===== src/rtl/multdiv_issue_ctrl_if.sv =====
// Issue/unit/writeback bundle for the mult/div sequencer.
// master = sequencer side, slave = pipeline + unit side.
interface multdiv_issue_ctrl_if #(
  parameter int DATA_W = 32,
  parameter int REG_W  = 5
);
  logic              issue_valid;
  logic              issue_op;
  logic [REG_W-1:0]  issue_rd;
  logic [DATA_W-1:0] issue_a;
  logic [DATA_W-1:0] issue_b;
  logic              issue_ready;
  logic              stall;
  logic              flush;
  logic [DATA_W-1:0] md_operandA;
  logic [DATA_W-1:0] md_operandB;
  logic              md_ctrl_MULT;
  logic              md_ctrl_DIV;
  logic [DATA_W-1:0] md_result;
  logic              md_exception;
  logic              md_resultRDY;
  logic              wb_valid;
  logic [REG_W-1:0]  wb_rd;
  logic [DATA_W-1:0] wb_data;
  logic              wb_exception;
  logic              wb_timeout;
  logic              wb_ack;

  modport master (
    input  issue_valid, issue_op, issue_rd,
    input  issue_a, issue_b, flush,
    input  md_result, md_exception, md_resultRDY,
    input  wb_ack,
    output issue_ready, stall,
    output md_operandA, md_operandB,
    output md_ctrl_MULT, md_ctrl_DIV,
    output wb_valid, wb_rd, wb_data,
    output wb_exception, wb_timeout
  );

  modport slave (
    output issue_valid, issue_op, issue_rd,
    output issue_a, issue_b, flush,
    output md_result, md_exception, md_resultRDY,
    output wb_ack,
    input  issue_ready, stall,
    input  md_operandA, md_operandB,
    input  md_ctrl_MULT, md_ctrl_DIV,
    input  wb_valid, wb_rd, wb_data,
    input  wb_exception, wb_timeout
  );
endinterface


===== src/rtl/multdiv_issue_ctrl.sv =====
// Sequencer between execute and the iterative mult/div unit.
// One op in flight; start pulse, wait, capture, writeback handshake.
module multdiv_issue_ctrl #(
  parameter int DATA_W  = 32,
  parameter int REG_W   = 5,
  parameter int LATENCY = 33,
  parameter int TIMEOUT = 40
) (
  input logic                 clk,
  input logic                 rst_n,
  multdiv_issue_ctrl_if.master bus
);

  localparam int CNT_MAX =
    (TIMEOUT > LATENCY) ? TIMEOUT : LATENCY;
  localparam int CW = $clog2(CNT_MAX + 1);
  localparam logic [CW-1:0] CNT_LAST =
    CW'(TIMEOUT - 1);
  localparam logic [CW-1:0] CNT_ONE = CW'(1);

  localparam int I_IDLE  = 0;
  localparam int I_START = 1;
  localparam int I_BUSY  = 2;
  localparam int I_DONE  = 3;
  localparam int I_DRAIN = 4;

  localparam logic [4:0] S_IDLE  = 5'b00001;
  localparam logic [4:0] S_START = 5'b00010;
  localparam logic [4:0] S_BUSY  = 5'b00100;
  localparam logic [4:0] S_DONE  = 5'b01000;
  localparam logic [4:0] S_DRAIN = 5'b10000;

  logic [4:0]        state;
  logic              op_q;
  logic [REG_W-1:0]  rd_q;
  logic [DATA_W-1:0] a_q;
  logic [DATA_W-1:0] b_q;
  logic [CW-1:0]     cnt;
  logic [DATA_W-1:0] data_q;
  logic              exc_q;
  logic              to_q;

  logic rdy;
  logic last;
  logic div_zero;

  assign rdy      = bus.md_resultRDY;
  assign last     = (cnt == CNT_LAST);
  assign div_zero = op_q & bus.md_exception;

  // Sequencer state, latched op and captured result.
  always_ff @(posedge clk or negedge rst_n) begin
    if (!rst_n) begin
      state  <= S_IDLE;
      op_q   <= 1'b0;
      rd_q   <= '0;
      a_q    <= '0;
      b_q    <= '0;
      cnt    <= '0;
      data_q <= '0;
      exc_q  <= 1'b0;
      to_q   <= 1'b0;
    end else begin
      unique case (1'b1)
        state[I_IDLE]: begin
          if (bus.issue_valid && !bus.flush) begin
            op_q  <= bus.issue_op;
            rd_q  <= bus.issue_rd;
            a_q   <= bus.issue_a;
            b_q   <= bus.issue_b;
            state <= S_START;
          end
        end
        state[I_START]: begin
          cnt   <= '0;
          state <= bus.flush ? S_DRAIN : S_BUSY;
        end
        state[I_BUSY]: begin
          if (rdy || last) begin
            data_q <= (rdy && !div_zero) ?
                      bus.md_result : '0;
            exc_q  <= rdy ? div_zero : 1'b1;
            to_q   <= ~rdy;
            state  <= bus.flush ? S_IDLE : S_DONE;
          end else begin
            cnt   <= cnt + CNT_ONE;
            state <= bus.flush ? S_DRAIN : S_BUSY;
          end
        end
        state[I_DONE]: begin
          if (bus.flush || bus.wb_ack)
            state <= S_IDLE;
        end
        state[I_DRAIN]: begin
          if (rdy || last)
            state <= S_IDLE;
          else
            cnt <= cnt + CNT_ONE;
        end
        default: state <= S_IDLE;
      endcase
    end
  end

  assign bus.issue_ready  = state[I_IDLE];
  assign bus.stall        = ~state[I_IDLE];
  assign bus.md_operandA  = a_q;
  assign bus.md_operandB  = b_q;
  assign bus.md_ctrl_MULT = state[I_START] & ~op_q;
  assign bus.md_ctrl_DIV  = state[I_START] & op_q;
  assign bus.wb_valid     = state[I_DONE];
  assign bus.wb_rd        = rd_q;
  assign bus.wb_data      = data_q;
  assign bus.wb_exception = exc_q;
  assign bus.wb_timeout   = to_q;

endmodule


===== src/flat_wrapper.sv =====
// flat-port wrapper written by rule: the top's interface ports become plain ports
module multdiv_issue_ctrl_flat 
#(
  parameter int DATA_W  = 32,
  parameter int REG_W   = 5,
  parameter int LATENCY = 33,
  parameter int TIMEOUT = 40
)
  (clk, rst_n, bus_issue_valid, bus_issue_op, bus_issue_rd, bus_issue_a, bus_issue_b, bus_flush, bus_md_result, bus_md_exception, bus_md_resultRDY, bus_wb_ack, bus_issue_ready, bus_stall, bus_md_operandA, bus_md_operandB, bus_md_ctrl_MULT, bus_md_ctrl_DIV, bus_wb_valid, bus_wb_rd, bus_wb_data, bus_wb_exception, bus_wb_timeout);
  multdiv_issue_ctrl_if #(.DATA_W(DATA_W), .REG_W(REG_W)) bus_i ();
  input logic clk;
  input logic rst_n;
  input wire logic [$bits(bus_i.issue_valid)-1:0] bus_issue_valid;
  input wire logic [$bits(bus_i.issue_op)-1:0] bus_issue_op;
  input wire logic [$bits(bus_i.issue_rd)-1:0] bus_issue_rd;
  input wire logic [$bits(bus_i.issue_a)-1:0] bus_issue_a;
  input wire logic [$bits(bus_i.issue_b)-1:0] bus_issue_b;
  input wire logic [$bits(bus_i.flush)-1:0] bus_flush;
  input wire logic [$bits(bus_i.md_result)-1:0] bus_md_result;
  input wire logic [$bits(bus_i.md_exception)-1:0] bus_md_exception;
  input wire logic [$bits(bus_i.md_resultRDY)-1:0] bus_md_resultRDY;
  input wire logic [$bits(bus_i.wb_ack)-1:0] bus_wb_ack;
  output wire logic [$bits(bus_i.issue_ready)-1:0] bus_issue_ready;
  output wire logic [$bits(bus_i.stall)-1:0] bus_stall;
  output wire logic [$bits(bus_i.md_operandA)-1:0] bus_md_operandA;
  output wire logic [$bits(bus_i.md_operandB)-1:0] bus_md_operandB;
  output wire logic [$bits(bus_i.md_ctrl_MULT)-1:0] bus_md_ctrl_MULT;
  output wire logic [$bits(bus_i.md_ctrl_DIV)-1:0] bus_md_ctrl_DIV;
  output wire logic [$bits(bus_i.wb_valid)-1:0] bus_wb_valid;
  output wire logic [$bits(bus_i.wb_rd)-1:0] bus_wb_rd;
  output wire logic [$bits(bus_i.wb_data)-1:0] bus_wb_data;
  output wire logic [$bits(bus_i.wb_exception)-1:0] bus_wb_exception;
  output wire logic [$bits(bus_i.wb_timeout)-1:0] bus_wb_timeout;
  assign bus_i.issue_valid = bus_issue_valid;
  assign bus_i.issue_op = bus_issue_op;
  assign bus_i.issue_rd = bus_issue_rd;
  assign bus_i.issue_a = bus_issue_a;
  assign bus_i.issue_b = bus_issue_b;
  assign bus_i.flush = bus_flush;
  assign bus_i.md_result = bus_md_result;
  assign bus_i.md_exception = bus_md_exception;
  assign bus_i.md_resultRDY = bus_md_resultRDY;
  assign bus_i.wb_ack = bus_wb_ack;
  assign bus_issue_ready = bus_i.issue_ready;
  assign bus_stall = bus_i.stall;
  assign bus_md_operandA = bus_i.md_operandA;
  assign bus_md_operandB = bus_i.md_operandB;
  assign bus_md_ctrl_MULT = bus_i.md_ctrl_MULT;
  assign bus_md_ctrl_DIV = bus_i.md_ctrl_DIV;
  assign bus_wb_valid = bus_i.wb_valid;
  assign bus_wb_rd = bus_i.wb_rd;
  assign bus_wb_data = bus_i.wb_data;
  assign bus_wb_exception = bus_i.wb_exception;
  assign bus_wb_timeout = bus_i.wb_timeout;
  multdiv_issue_ctrl #(.DATA_W(DATA_W), .REG_W(REG_W), .LATENCY(LATENCY), .TIMEOUT(TIMEOUT)) u_core (.clk(clk), .rst_n(rst_n), .bus(bus_i));
endmodule

===== config.mk =====
export PLATFORM = asap7
export DESIGN_NAME = multdiv_issue_ctrl_flat
export DESIGN_NICKNAME = d
export VERILOG_FILES = /design/src/rtl/multdiv_issue_ctrl_if.sv /design/src/rtl/multdiv_issue_ctrl.sv /design/src/flat_wrapper.sv
export SDC_FILE = /design/constraint.sdc
export NUM_CORES = 1
export LEC_CHECK = 0
export ABC_AREA = 1
export BUFFER_PORTS_ARGS = -buffer_cell BUFx4_ASAP7_75t_R
export CORE_ASPECT_RATIO = 0.5
export CORE_MARGIN = 1
export CORE_UTILIZATION = 56
export CORNER = WC
export CTS_BUF_LIST = BUFx4_ASAP7_75t_R BUFx8_ASAP7_75t_R
export DETAILED_ROUTE_END_ITERATION = 8
export PLACE_DENSITY = 0.89
export SYNTH_ARGS = -nofsm -noshare
export SYNTH_HDL_FRONTEND = slang
export SYNTH_SLANG_ARGS = --single-unit

===== constraint.sdc =====
# times in ps, capacitances in fF
create_clock -name clk -period 598 [get_ports clk]
set_clock_uncertainty 10 [all_clocks]
set_input_delay 119.6 -clock clk [delete_from_list [all_inputs] [get_ports clk]]
set_output_delay 119.6 -clock clk [all_outputs]
set_load 10 [all_outputs]

===== asap7_excerpts/config.mk =====
# Some lines of asap7/config.mk
# The design's config.mk overrides what is set with ?=.
export DONT_USE_CELLS          = *x1p*_ASAP7* *xp*_ASAP7*
export DONT_USE_CELLS          += SDF* ICG*
export IO_PLACER_H             ?= M4
export IO_PLACER_V             ?= M5
export PLACE_DENSITY ?= 0.60
export MIN_ROUTING_LAYER       ?= M2
export MIN_CLK_ROUTING_LAYER   ?= M4
export MAX_ROUTING_LAYER       ?= M7

===== asap7_excerpts/tech.lef =====
# Some lines of asap7/lef/asap7_tech_1x_201209.lef
LAYER M2
  TYPE ROUTING ;
  DIRECTION HORIZONTAL ;
  WIDTH 0.018 ;
  PITCH 0.045 0.036 ;
END M2
LAYER M3
  TYPE ROUTING ;
  DIRECTION VERTICAL ;
  PITCH 0.036 ;
  WIDTH 0.018 ;
END M3
LAYER M4
  TYPE ROUTING ;
  DIRECTION HORIZONTAL ;
  PITCH 0.048 ;
  WIDTH 0.024 ;
END M4
LAYER M5
  TYPE ROUTING ;
  DIRECTION VERTICAL ;
  PITCH 0.048 ;
  WIDTH 0.024 ;
END M5
LAYER M6
  TYPE ROUTING ;
  DIRECTION HORIZONTAL ;
  PITCH 0.064 ;
  WIDTH 0.032 ;
END M6
LAYER M7
  TYPE ROUTING ;
  DIRECTION VERTICAL ;
  PITCH 0.064 ;
  WIDTH 0.032 ;
  TYPE ROUTING ;
  DIRECTION VERTICAL ;
END M7
# Some lines of asap7/lef/asap7sc7p5t_28_R_1x_220121a.lef
SITE asap7sc7p5t
  CLASS CORE ;
  SIZE 0.054 BY 0.270 ;
END asap7sc7p5t

===== asap7_excerpts/setRC.tcl =====
# Some lines of asap7/setRC.tcl
# kohm/um and fF/um, for estimates until the routed wires are extracted.
set_layer_rc -layer M2 -resistance 4.62311E-02 -capacitance 1.84542E-01
set_layer_rc -layer M3 -resistance 3.63251E-02 -capacitance 1.53955E-01
set_layer_rc -layer M4 -resistance 2.03083E-02 -capacitance 1.89434E-01
set_layer_rc -layer M5 -resistance 1.93005E-02 -capacitance 1.71593E-01
set_layer_rc -layer M6 -resistance 1.18619E-02 -capacitance 1.76146E-01
set_layer_rc -layer M7 -resistance 1.25311E-02 -capacitance 1.47030E-01
set_wire_rc -signal -resistance 3.23151E-02 -capacitance 1.73323E-01
set_wire_rc -clock -resistance 5.13971E-02 -capacitance 1.44549E-01

===== asap7_excerpts/cells.lib =====
/* Excerpt of the cell library that the flow read, with its values unchanged. It holds, for a
   selection of cell families, the type with the most instances after synthesis of run 1. Some cells
   of the worst setup path after synthesis of run 1 are included. Delay tables are given for some
   arcs of that path, cut to the rows and columns near its slews and loads. Of an arc's conditions,
   only those that set its delay on the path are kept. Further tables are examples, with their first
   few index points only. Units and nominal conditions, the same in each file, are given once. Other
   cells, attributes and tables are omitted. */
/* asap7/lib/NLDM/asap7sc7p5t_AO_RVT_SS_nldm_211120.lib.gz */
library (asap7sc7p5t_AO_RVT_SS_nldm_211120) {
  delay_model : table_lookup;
  capacitive_load_unit (1,ff);
  leakage_power_unit : "1pW";
  time_unit : "1ps";
  voltage_unit : "1V";
  nom_temperature : 100;
  nom_voltage : 0.63;
  operating_conditions (PVT_0P63V_100C) {
    process : 1;
    temperature : 100;
    voltage : 0.63;
  }
  lu_table_template (delay_template_7x7_x1) {
    variable_1 : input_net_transition;
    variable_2 : total_output_net_capacitance;
  }
  cell (AOI22x1_ASAP7_75t_R) {
    area : 0.1458;
    pin (Y) {
      direction : output;
      function : "(!A1 * !B1) + (!A1 * !B2) + (!A2 * !B1) + (!A2 * !B2)";
      max_capacitance : 46.08;
      timing () {
        related_pin : "B2";
        timing_sense : negative_unate;
        timing_type : combinational;
        when : "(!A1 * !A2 * B1)";
        cell_fall (delay_template_7x7_x1) {
          index_1 ("160, 320");
          index_2 ("0.72, 1.44, 2.88");
          values ( \
            "41.3706, 49.1111, 61.7255", \
            "55.9624, 66.0231, 82.6533" \
          );
        }
      }
    }
    pin (A1) {
      direction : input;
      capacitance : 0.987656;
    }
    pin (A2) {
      direction : input;
      capacitance : 1.12209;
    }
    pin (B1) {
      direction : input;
      capacitance : 0.901128;
    }
    pin (B2) {
      direction : input;
      capacitance : 1.03835;
    }
  }
}
/* asap7/lib/NLDM/asap7sc7p5t_INVBUF_RVT_SS_nldm_220122.lib.gz */
library (asap7sc7p5t_INVBUF_RVT_SS_nldm_211120) {
  lu_table_template (delay_template_7x7_x1) {
    variable_1 : input_net_transition;
    variable_2 : total_output_net_capacitance;
  }
  cell (INVx1_ASAP7_75t_R) {
    area : 0.04374;
    leakage_power () {
      value : 707.158;
    }
    pin (Y) {
      direction : output;
      function : "!A";
      max_capacitance : 46.08;
      timing () {
        related_pin : "A";
        timing_sense : negative_unate;
        timing_type : combinational;
        cell_rise (delay_template_7x7_x1) {
          index_1 ("40, 80, 160");
          index_2 ("2.88, 5.76, 11.52, 23.04");
          values ( \
            "36.9058, 55.3468, 92.0173, 165.379", \
            "49.924, 70.5385, 107.323, 180.453", \
            "67.3146, 96.2208, 137.845, 211.234" \
          );
        }
      }
    }
    pin (A) {
      direction : input;
      capacitance : 0.578766;
    }
  }
}
/* asap7/lib/NLDM/asap7sc7p5t_OA_RVT_SS_nldm_211120.lib.gz */
library (asap7sc7p5t_OA_RVT_SS_nldm_211120) {
  lu_table_template (delay_template_7x7_x1) {
    variable_1 : input_net_transition;
    variable_2 : total_output_net_capacitance;
  }
  cell (OAI21x1_ASAP7_75t_R) {
    area : 0.11664;
    pin (Y) {
      direction : output;
      function : "(!A1 * !A2) + (!B)";
      max_capacitance : 46.08;
      timing () {
        related_pin : "B";
        timing_sense : negative_unate;
        timing_type : combinational;
        when : "(!A1 * A2)";
        cell_rise (delay_template_7x7_x1) {
          index_1 ("10, 20, 40, 80");
          index_2 ("0.72, 1.44");
          values ( \
            "10.0021, 12.4443", \
            "13.127, 16.0985", \
            "17.3281, 21.4782", \
            "22.5273, 28.4069" \
          );
        }
      }
    }
    pin (A1) {
      direction : input;
      capacitance : 1.02824;
    }
    pin (A2) {
      direction : input;
      capacitance : 0.874367;
    }
    pin (B) {
      direction : input;
      capacitance : 1.16756;
    }
  }
}
/* asap7/lib/NLDM/asap7sc7p5t_SEQ_RVT_SS_nldm_220123.lib */
library (asap7sc7p5t_SEQ_RVT_SS_nldm_220123) {
  lu_table_template (delay_template_7x7) {
    variable_1 : input_net_transition;
    variable_2 : total_output_net_capacitance;
  }
  power_lut_template (passive_power_template_7x1) {
    variable_1 : input_transition_time;
  }
  cell (DFFASRHQNx1_ASAP7_75t_R) {
    area : 0.37908;
    leakage_power () {
      value : 4004.39;
    }
    pin (QN) {
      direction : output;
      function : "IQN";
      max_capacitance : 46.08;
      timing () {
        related_pin : "CLK";
        timing_sense : non_unate;
        timing_type : rising_edge;
        cell_fall (delay_template_7x7) {
          index_1 ("5, 10");
          index_2 ("11.52, 23.04");
          values ( \
            "157.11, 215.258", \
            "158.988, 217.08" \
          );
        }
      }
    }
    pin (CLK) {
      direction : input;
      capacitance : 0.433982;
      internal_power () {
        when : "(!D * !RESETN * !SETN * !QN)";
        rise_power (passive_power_template_7x1) {
          index_1 ("5, 10, 20");
          values ( \
            "0.212268, 0.210696, 0.208206" \
          );
        }
      }
    }
    pin (D) {
      direction : input;
      capacitance : 0.527811;
    }
    pin (RESETN) {
      direction : input;
      capacitance : 0.704025;
    }
    pin (SETN) {
      direction : input;
      capacitance : 1.02641;
    }
    ff (IQN,IQNN) {
      clear : "!SETN";
      clocked_on : "CLK";
      next_state : "!D";
      preset : "!RESETN";
    }
  }
}
/* asap7/lib/NLDM/asap7sc7p5t_SIMPLE_RVT_SS_nldm_211120.lib.gz */
library (asap7sc7p5t_SIMPLE_RVT_SS_nldm_211120) {
  lu_table_template (delay_template_7x7_x1) {
    variable_1 : input_net_transition;
    variable_2 : total_output_net_capacitance;
  }
  power_lut_template (power_template_7x7_x1) {
    variable_1 : input_transition_time;
    variable_2 : total_output_net_capacitance;
  }
  cell (NAND2x1_ASAP7_75t_R) {
    area : 0.08748;
    pin (Y) {
      direction : output;
      function : "(!A) + (!B)";
      max_capacitance : 46.08;
      timing () {
        related_pin : "A";
        timing_sense : negative_unate;
        timing_type : combinational;
        cell_rise (delay_template_7x7_x1) {
          index_1 ("20, 40, 80");
          index_2 ("0.72, 1.44");
          values ( \
            "20.3222, 25.1208", \
            "27.0473, 32.5429", \
            "36.5192, 44.0199" \
          );
        }
      }
    }
    pin (A) {
      direction : input;
      capacitance : 0.924899;
    }
    pin (B) {
      direction : input;
      capacitance : 0.924444;
    }
  }
  cell (NOR2x1_ASAP7_75t_R) {
    area : 0.08748;
    leakage_power () {
      value : 1352.53;
    }
    pin (Y) {
      direction : output;
      function : "(!A * !B)";
      max_capacitance : 46.08;
      timing () {
        related_pin : "B";
        timing_sense : negative_unate;
        timing_type : combinational;
        cell_fall (delay_template_7x7_x1) {
          index_1 ("10, 20, 40");
          index_2 ("0.72, 1.44");
          values ( \
            "11.8605, 15.5936", \
            "15.4593, 19.281", \
            "20.5977, 25.8017" \
          );
        }
      }
      internal_power () {
        related_pin : "B";
        rise_power (power_template_7x7_x1) {
          index_1 ("5, 10, 20");
          index_2 ("0.72, 1.44");
          values ( \
            "0.179063, 0.181669", \
            "0.174262, 0.177388", \
            "0.170389, 0.172932" \
          );
        }
      }
    }
    pin (A) {
      direction : input;
      capacitance : 0.940205;
    }
    pin (B) {
      direction : input;
      capacitance : 0.955654;
    }
  }
}

The excerpt's cells in the synthesized netlist of run 1
- instances and area (library cell ; number ; area of all instances (sq um)):
    INVx1 ; 149 ; 6.517
    DFFASRHQNx1 ; 115 ; 43.594
    NOR2x1 ; 80 ; 6.998
    NAND2x1 ; 20 ; 1.750
    OAI21x1 ; 7 ; 0.816
    AOI22x1 ; 1 ; 0.146
    other types (16) ; 150 ; 15.878
    all cells ; 522 ; 75.699

Slew, load and delay along the worst setup path after synthesis of run 1
OpenSTA, ideal clock, no wires.
- kind: reg-to-reg
- clock arrival at the launching flip-flop: 0.0 ps
- arcs (library cell ; timing arc ; edges ; slew at the input (ps) ; fanout ; load capacitance (fF) ; cell delay (ps) ; output arrival (ps)):
    DFFASRHQNx1 ; CLK -> QN ; rise -> fall ; 0.0 ; 4 ; 13.52 ; 165.3 ; 165.3
    INVx1 ; A -> Y ; fall -> rise ; 157.4 ; 2 ; 11.03 ; 133.3 ; 298.6
    AOI22x1 ; B2 -> Y ; rise -> fall ; 181.6 ; 1 ; 0.89 ; 45.3 ; 343.9
    NAND2x1 ; A -> Y ; fall -> rise ; 55.0 ; 1 ; 0.96 ; 32.6 ; 376.5
    NOR2x1 ; B -> Y ; rise -> fall ; 34.7 ; 1 ; 1.17 ; 22.2 ; 398.8
    OAI21x1 ; B -> Y ; fall -> rise ; 23.8 ; 1 ; 0.53 ; 13.1 ; 411.8
- arrival: 411.8 ps
- data required time: 550.0 ps
- slack: 138.2 ps

==> results.md, run 1 <==
* Yosys reg bits at ~120
* Worst slew margin at 0.205
* # hold bufs at CTS at 0
* Status: finished clean
* Final Hold Viols at 0
* Post-CTS setup buffer count at 0
* Critical path class: flop to primary output
* Die area at 188 µm²
* Horiz. Die Dim at 18.4 µm
* Die Height at 10.2 µm
* Slew Limit Fails at 0
* Vias in the first global route at 5338
* Worst r2r dst: u_core.bus.wb_data[22]
* Post-route insts no fill at roughly 930
* IO Pins at 217
* Area after DPL at 103 µm²
* Setup-violating endpoint count in the final report at 0
* Endpoint class of the critical path: primary output
* Reg clk slew, reported paths at 23 ps
* IO Port Bufs at 216
* Layout Nets at 965
* Placer Congestion at 0.566
* Setup TNS at 0 ps
* Worst setup SP type: flop
* Via density at 5.98
* DRT antenna net count at 0
* Hold path cells at 3
* Pre-antenna DRT Iters at 2
* Worst slew pin tran at 254 ps
* Area delta synth->final at 42.2%
* MaxCap Viol Count at 0
* Placed Instances at around 900
* Global-route wire length before repair at 2.54 mm
* PD cells at 10700 mW/mm²
* Ys Warns at 1
* Register-to-Register Setup Slack at roughly 150 ps
* Post-DR wirelength/cell at between 1.5 and 2 µm
* Sequential area share after synthesis at 0.576
* N_diodes at 0
* Root buffer cell: BUFx4
* Synth cell types at 22
* Starting Density at 0.569
* Clock sink count at around 120
* Worst hold path class: primary input to flop
* Fill count at approximately 630
* Fin area at 108 µm²
* Gr usage total at 0.107
* Area of the core at 133 µm²
* Tcrit/Tclk final at 0.815
* Syn Area/Cell at 0.145 µm²
* Vias post-DR at 5554
* Leak pwr at 1100 nW
* Synth Instances at roughly 520
* Worst skew pair latency at approximately 110 ps
* Reg-to-reg startpoint: u_core.state[2]
* Tmin final at 488 ps
* Cts repair resizes at 0
* Min-delay src: bus_md_result[2]
* Critical Path AT at 358 ps
* Total global routing overflow at 0
* CP Launch Point: u_core.state[1]
* Num rows at 30
* Maximum vdd drop at 5.34 mV
* Drt initial violations at 177
* RSZ-0062 raised after global routing: no
* Largest net degree at the start of global routing at 82
* CTS tree: built
* Worst hold margin at ~35 ps
* Req. time, crit path at 468 ps
* Crit path max fanout at 9
* DRC at 0
* Worst hold endpoint: u_core.bus.wb_data[2]
* Cts bufs inserted at 17
* Final WL at 1.64 mm
* Max Clock Freq at 2050 MHz
* Worst r2r path cells at 5
* Hpwl dp at roughly 1.3 mm
* Post-synth design cell area at 75.7 µm²
* Clock buffer depth at 2
* H-tree levels at 4
* Layout cell share with drive strength beyond 1 at 0.308
-- report_power, final --
group          internal, mW  switching, mW  total [mW]
clock network        0.0973         0.0675       0.165
logic                 0.219          0.415       0.635
registers             0.282         0.0642       0.347
total                 0.599          0.547        1.15
-- kinds of logic (layout without fill, tap and decap cells) --
family	after synthesis	in the layout	share of synthesized area
other	1	115	0.000578
AOI/OAI and AO/OA	120	120	0.169
xor gates and xnor gates	2	2	0.00424
buffers and inverters	173	405	0.114
DFF	115	115	0.576
and+or+nand+nor	111	111	0.136
-- worst max-delay path by stage --
stage / to / slack, ps / cells past startpoint
finish: bus_md_ctrl_MULT / 110 / 2
global route: bus_md_ctrl_MULT / 95 / 2
CTS: bus_md_ctrl_MULT / 107 / 2
detailed placement: u_core.bus.md_operandA[28] / 130 / 6
global placement: u_core.bus.md_operandA[23] / 139 / 6
floorplan: u_core.state[0] / 138 / 5
-- final cells by class --
type                            instances  area (µm²)  share of cell area
Sequential cell                       115        43.6               0.405
Multi-Input combinational cell        233        23.4               0.218
Timing Repair Buffer                  224        22.9               0.213
Inverter                              150        6.58              0.0611
Tie cell                              115        5.03              0.0467
Clock buffer                           22        3.70              0.0344
Tap cell                               60        1.75              0.0163
Clock inverter                          9       0.656             0.00610
-- worst max-delay path, stage by stage (launching register included) --
cell and delay (ps):
DFFASRHQNx1 142, NOR2x1 40, BUFx4 64
-- stage by stage --
stage / util / worst slack [ps] / total power, mW
floorplan: - / 138 / 0.807
global placement: 0.777 / 139 / 0.977
detailed placement: 0.777 / 130 / 0.984
CTS: 0.809 / 107 / 1.15
global route: 0.809 / 95.1 / 1.18
finish: 0.809 / 110 / 1.15
-- flip-flops by register name, indices dropped and copies added (netlist names) --
name / count
u_core.bus.md_operandB: 32
u_core.bus.wb_data: 32
u_core.state: 5
u_core.bus.md_operandA: 32
u_core.bus.wb_timeout: 1
u_core.bus.wb_rd: 5
u_core.cnt: 6
u_core.bus.wb_exception: 1
u_core.op_q: 1
-- metal layers --
| layer | part of all wire | vias up | global-route usage | wire [µm] |
|---|---|---|---|---|
| M1 | - | 2114 | - | - |
| M2 | 0.31 | 2858 | 0.209 | 503 |
| M3 | 0.48 | 418 | 0.213 | 779 |
| M4 | 0.12 | 156 | 0.0494 | 198 |
| M5 | 0.094 | 4 | 0.0567 | 154 |
| M6 | 0 | 4 | 0 | 0 |
| M7 | 0 | - | 0 | 0 |
-- placed cells by master, fill, tap and decap left out, types with 2 or more instances in the layout --
cell / count
NAND3x1: 4
OAI21x1: 7
BUFx4: 217
TIEHIx1: 115
INVx1: 149
AND3x1: 2
XOR2x2: 2
AOI21x1: 4
BUFx2: 2
BUFx5: 2
AO21x1: 72
BUFx8: 20
NOR2x1: 80
INVx3: 4
NAND2x1: 20
OAI22x1: 32
OR2x2: 2
NOR2x2: 2
INVx2: 4
BUFx6f: 2
DFFASRHQNx1: 115
BUFx3: 3
OA21x2: 3
-- cells in the mapped netlist --
| cell | instances | area share |
|---|---|---|
| NOR2x2 | 2 | 0.0039 |
| NOR3x2 | 1 | 0.0039 |
| NAND2x1 | 20 | 0.023 |
| DFFASRHQNx1 | 115 | 0.58 |
| AO21x1 | 73 | 0.084 |
| NAND3x1 | 4 | 0.0085 |
| BUFx3 | 5 | 0.0058 |
| AOI21x1 | 4 | 0.0062 |
| AOI22x1 | 1 | 0.0019 |
| AND3x1 | 2 | 0.0023 |
| BUFx6f | 3 | 0.0058 |
| XOR2x2 | 2 | 0.0042 |
| NOR2x1 | 80 | 0.092 |
| OAI21x1 | 7 | 0.011 |
| INVx1 | 149 | 0.086 |
| OA21x2 | 3 | 0.0040 |
| BUFx2 | 13 | 0.013 |
| OR2x2 | 2 | 0.0023 |
| OAI22x1 | 32 | 0.062 |
| BUFx4f | 2 | 0.0031 |
| INVx2 | 1 | 0.00077 |
| TIEHIx1 | 1 | 0.00058 |
Note: power is estimated with default switching activity, not from simulation.
==> inputs of run 2 (changes only) <==
Settings changed: ABC_AREA 1 to 0, CORE_UTILIZATION 56 to 47, PLACE_DENSITY 0.89 to 0.8.
Clock period 598 ps to 410 ps, I/O delays scaled along.
==> results.md, run 2 <==
* Clock sink count at 115 (unchanged)
* Min-delay src: bus_wb_ack
* Area after DPL at 104 µm² (+0.45%)
* Horiz. Die Dim at 19.6 µm (+6.2%)
* Starting Density at 0.480 (-0.0897)
* Switch Pwr at 0.790 mW (+44%)
* Reg clk slew, reported paths at 25 ps (+2 ps)
* Die area at 212 µm² (+12%)
* Die Height at 10.8 µm (+5.6%)
* Synth cell types at 29 (+32%)
* Combinational share of power at 0.579 (+0.025)
* Post-synthesis compound-gate area fraction at 0.181 (+0.0119)
* Critical path class: flop to primary output
* Int Pwr at 0.902 mW (+51%)
* Largest family of logic cells by synthesized area: compound AO/OA/AOI/OAI gates
* Global-route wire length before repair at 2.67 mm (+5.1%)
* Async set or reset register ratio after synthesis at 1.00 (unchanged)
* Final WL at 1.68 mm (+2.7%)
* Worst r2r dst: u_core.bus.md_operandB[25]
* CP Launch Point: u_core.state[0]
* Via density at 6.08 (+1.5%)
* Root buffer cell: BUFx4
* Total power at 1.69 mW (+48%)
* Slowest cell on crit path: DFFASRHQNx1
* Synthesized-area fraction occupied by xor and xnor cells at 0 (-0.00424)
* Final Hold Viols at 0 (unchanged)
* RSZ-0062 raised after global routing: yes
* Ys Warns at 1 (unchanged)
* Slew Limit Fails at 0 (unchanged)
* DRC at 0 (unchanged)
* CP Capture Point: bus_stall
* PD cells at 15200 mW/mm² (+43%)
* MaxCap Viol Count at 0 (unchanged)
* Placer Congestion at 0.557 (-1.6%)
* Yosys reg bits at 115 (unchanged)
* Clk pwr share at 0.147 (+0.003)
* Cell count along the critical path at 2 (unchanged)
* Num rows at 32 (+6.7%)
* Crit-path max cell delay at 96 ps (-47 ps)
* Register-to-Register Setup Slack at 11 ps (-134 ps)
* M3 wire len at 815 µm (+4.6%)
* Drt initial violations at 110 (-38%)
* Syn Area/Cell at 0.152 µm² (+4.7%)
* Sequential area share after synthesis at 0.599 (+0.0236)
* N_diodes at 0 (unchanged)
* Post-DR wirelength/cell at 1.79 µm (+1.3%)
* Critical Path AT at 310 ps (-48 ps)
* Pre-antenna DRT Iters at 4 (+2)
* Post-synth top area cell: DFFASRHQNx1
* Layout Nets at 973 (+0.83%)
* WL M4 at 158 µm (-20%)
* Worst slew margin at 0.585 (+0.380)
* Worst skew pair latency at 112 ps (about the same)
* Crit path max fanout at 3 (-6)
* Simple-gate share of the synthesized area at 0.122 (-0.0145)
* IO Pins at 217 (unchanged)
* H-tree levels at 4 (unchanged)
* Commonest non-fill, non-tap cell in the layout: BUFx4
* Endpoint class of the critical path: primary output
* Reg-to-reg startpoint: u_core.state[0]
* Fin area at 111 µm² (+3.5%)
* Req. time, crit path at 318 ps (-150 ps)
* Tcrit/Tclk final at 0.981
* CTS tree: built
* DRT antenna net count at 0 (unchanged)
* Gr usage total at 0.0995 (-0.00712)
* Vias in the first global route at 5594 (+4.8%)
* Most frequent cell after synthesis: INVx1
* Top post-synthesis cells by area: DFFASRHQNx1, AO21x1, AND2x2
* Worst hold path class: primary input to flop
* Total global routing overflow at 0 (unchanged)
* Maximum vdd drop at 4.08 mV (-24%)
* Most frequent cells in the layout: BUFx4, INVx1, DFFASRHQNx1, TIEHIx1, AO21x1
* Clock buffer depth at 2 (unchanged)
* Largest net degree at the start of global routing at 70 (-15%)
* Post-synth design cell area at 72.7 µm² (-3.9%)
* Worst slew pin tran at 133 ps (-121 ps)
* Max Clock Freq at 2490 MHz
* Sequential power share at 0.274 (-0.028)
* Setup-violating endpoint count in the final report at 0 (unchanged)
* Yosys top cell area share at 0.599 (+0.0236)
* Area delta synth->final at 53.2%
* Tmin final at 402 ps
* Ys flop type: DFFASRHQNx1
* Area of the core at 152 µm² (+14%)
* Worst setup SP type: flop
* Top Family by Delay on Critical Path: buffers and inverters
* IO Port Bufs at 216 (unchanged)
* Wire length on M2 at 571 µm (+14%)
* Critical path buffers and inverters at 2 (+1)
* Status: finished clean
* Sw frac at 0.467 (-0.0103)
* Synth Instances at 479 (-8.2%)
* Layout cell share with drive strength beyond 1 at 0.489 (+0.182)
* Cts bufs inserted at 17 (unchanged)
* Adder-cell share of the synthesized area at 0 (unchanged)
* Worst r2r path cells at 6 (+1)
* Post-route insts no fill at 941 (+1.4%)
* Synth cell count leaders: INVx1, DFFASRHQNx1, AO21x1, AND2x2, AO22x2
* Cell Chain, Critical Path: BUFx2, BUFx4
* Setup TNS at 0 ps (unchanged)
* Vias post-DR at 5717 (+2.9%)
* Leak pwr at 1280 nW (+17%)
* Placed Instances at 870 (-3.0%)
* Hpwl dp at 1.23 mm (-3.4%)
[run 2: cell count changes after synthesis, moves of 17 or more]
cell | previous run | this run
NOR2x1 | 80 | 4
AO22x2 | 0 | 29
INVx1 | 149 | 119
AND2x2 | 0 | 73
OAI22x1 | 32 | 1
NAND2x1 | 20 | 3
[run 2: through the flow]
step	worst slack (ps)	hold slack, ps	utilization
after detailed placement	-6.52	77.8	0.684
after floorplan	-5.11	29.2	-
final	7.76	12.7	0.735
after global placement	-6.09	75.1	0.684
after CTS	3.04	1.43	0.734
after global routing	-7.99	7.85	0.735
[run 2: worst min-delay path by stage]
stage / end / slack (ps) / cells past startpoint
floorplan: u_core.state[0] / 29 / 0
global placement: u_core.bus.wb_exception / 75 / 1
detailed placement: u_core.bus.wb_exception / 78 / 1
CTS: u_core.bus.wb_data[0] / 1 / 2
global route: u_core.state[3] / 8 / 3
finish: u_core.state[3] / 13 / 3
[run 2: cell type report]
class | count | area (µm²)
timing repair buffer | 275 | 27.1
tie | 115 | 5.03
inverter | 120 | 5.54
sequential | 115 | 43.6
clock buffer | 19 | 3.25
tap | 64 | 1.87
multi-input combinational | 220 | 23.5
fill | 747 | 40.2
clock inverter | 13 | 1.44
[run 2: layer usage]
layer	GRT usage	vias up	share of wire
M2	0.206	3010	0.34
M5	0.0482	2	0.080
M6	0	2	0
M3	0.201	392	0.49
M7	0	-	0
M1	-	2149	-
M4	0.0364	162	0.094
[run 2: logic make-up after synthesis]
family / after synthesis
buffers and inverters: 143
AOI/OAI and AO/OA: 122
DFF: 115
and+or+nand+nor: 98
other: 1
[run 2: power by group through the flow]
stage	Combinational, mW	Sequential, mW	Clock (mW)
6_report	0.980	0.464	0.249
5_1_grt	1.01	0.470	0.260
4_1_cts	0.983	0.465	0.251
3_5_place_dp	0.970	0.471	0
3_3_place_gp	0.966	0.470	0
2_1_floorplan	0.706	0.473	0
[run 2: what timing repair did]
action                                  4_1_cts  5_1_grt
endpoints found under the hold margin        75        1
pin swaps                                     0        0
endpoints found under the setup margin        3        4
setup buffers                                 3        0
hold buffers                                 35        1
resized for setup                             2        3
[run 2: tightest hold or removal path: cells and delay by family]
family	cells	cell delay, ps
buf+inv	1	28
simple gates	1	27
compound gates	1	21
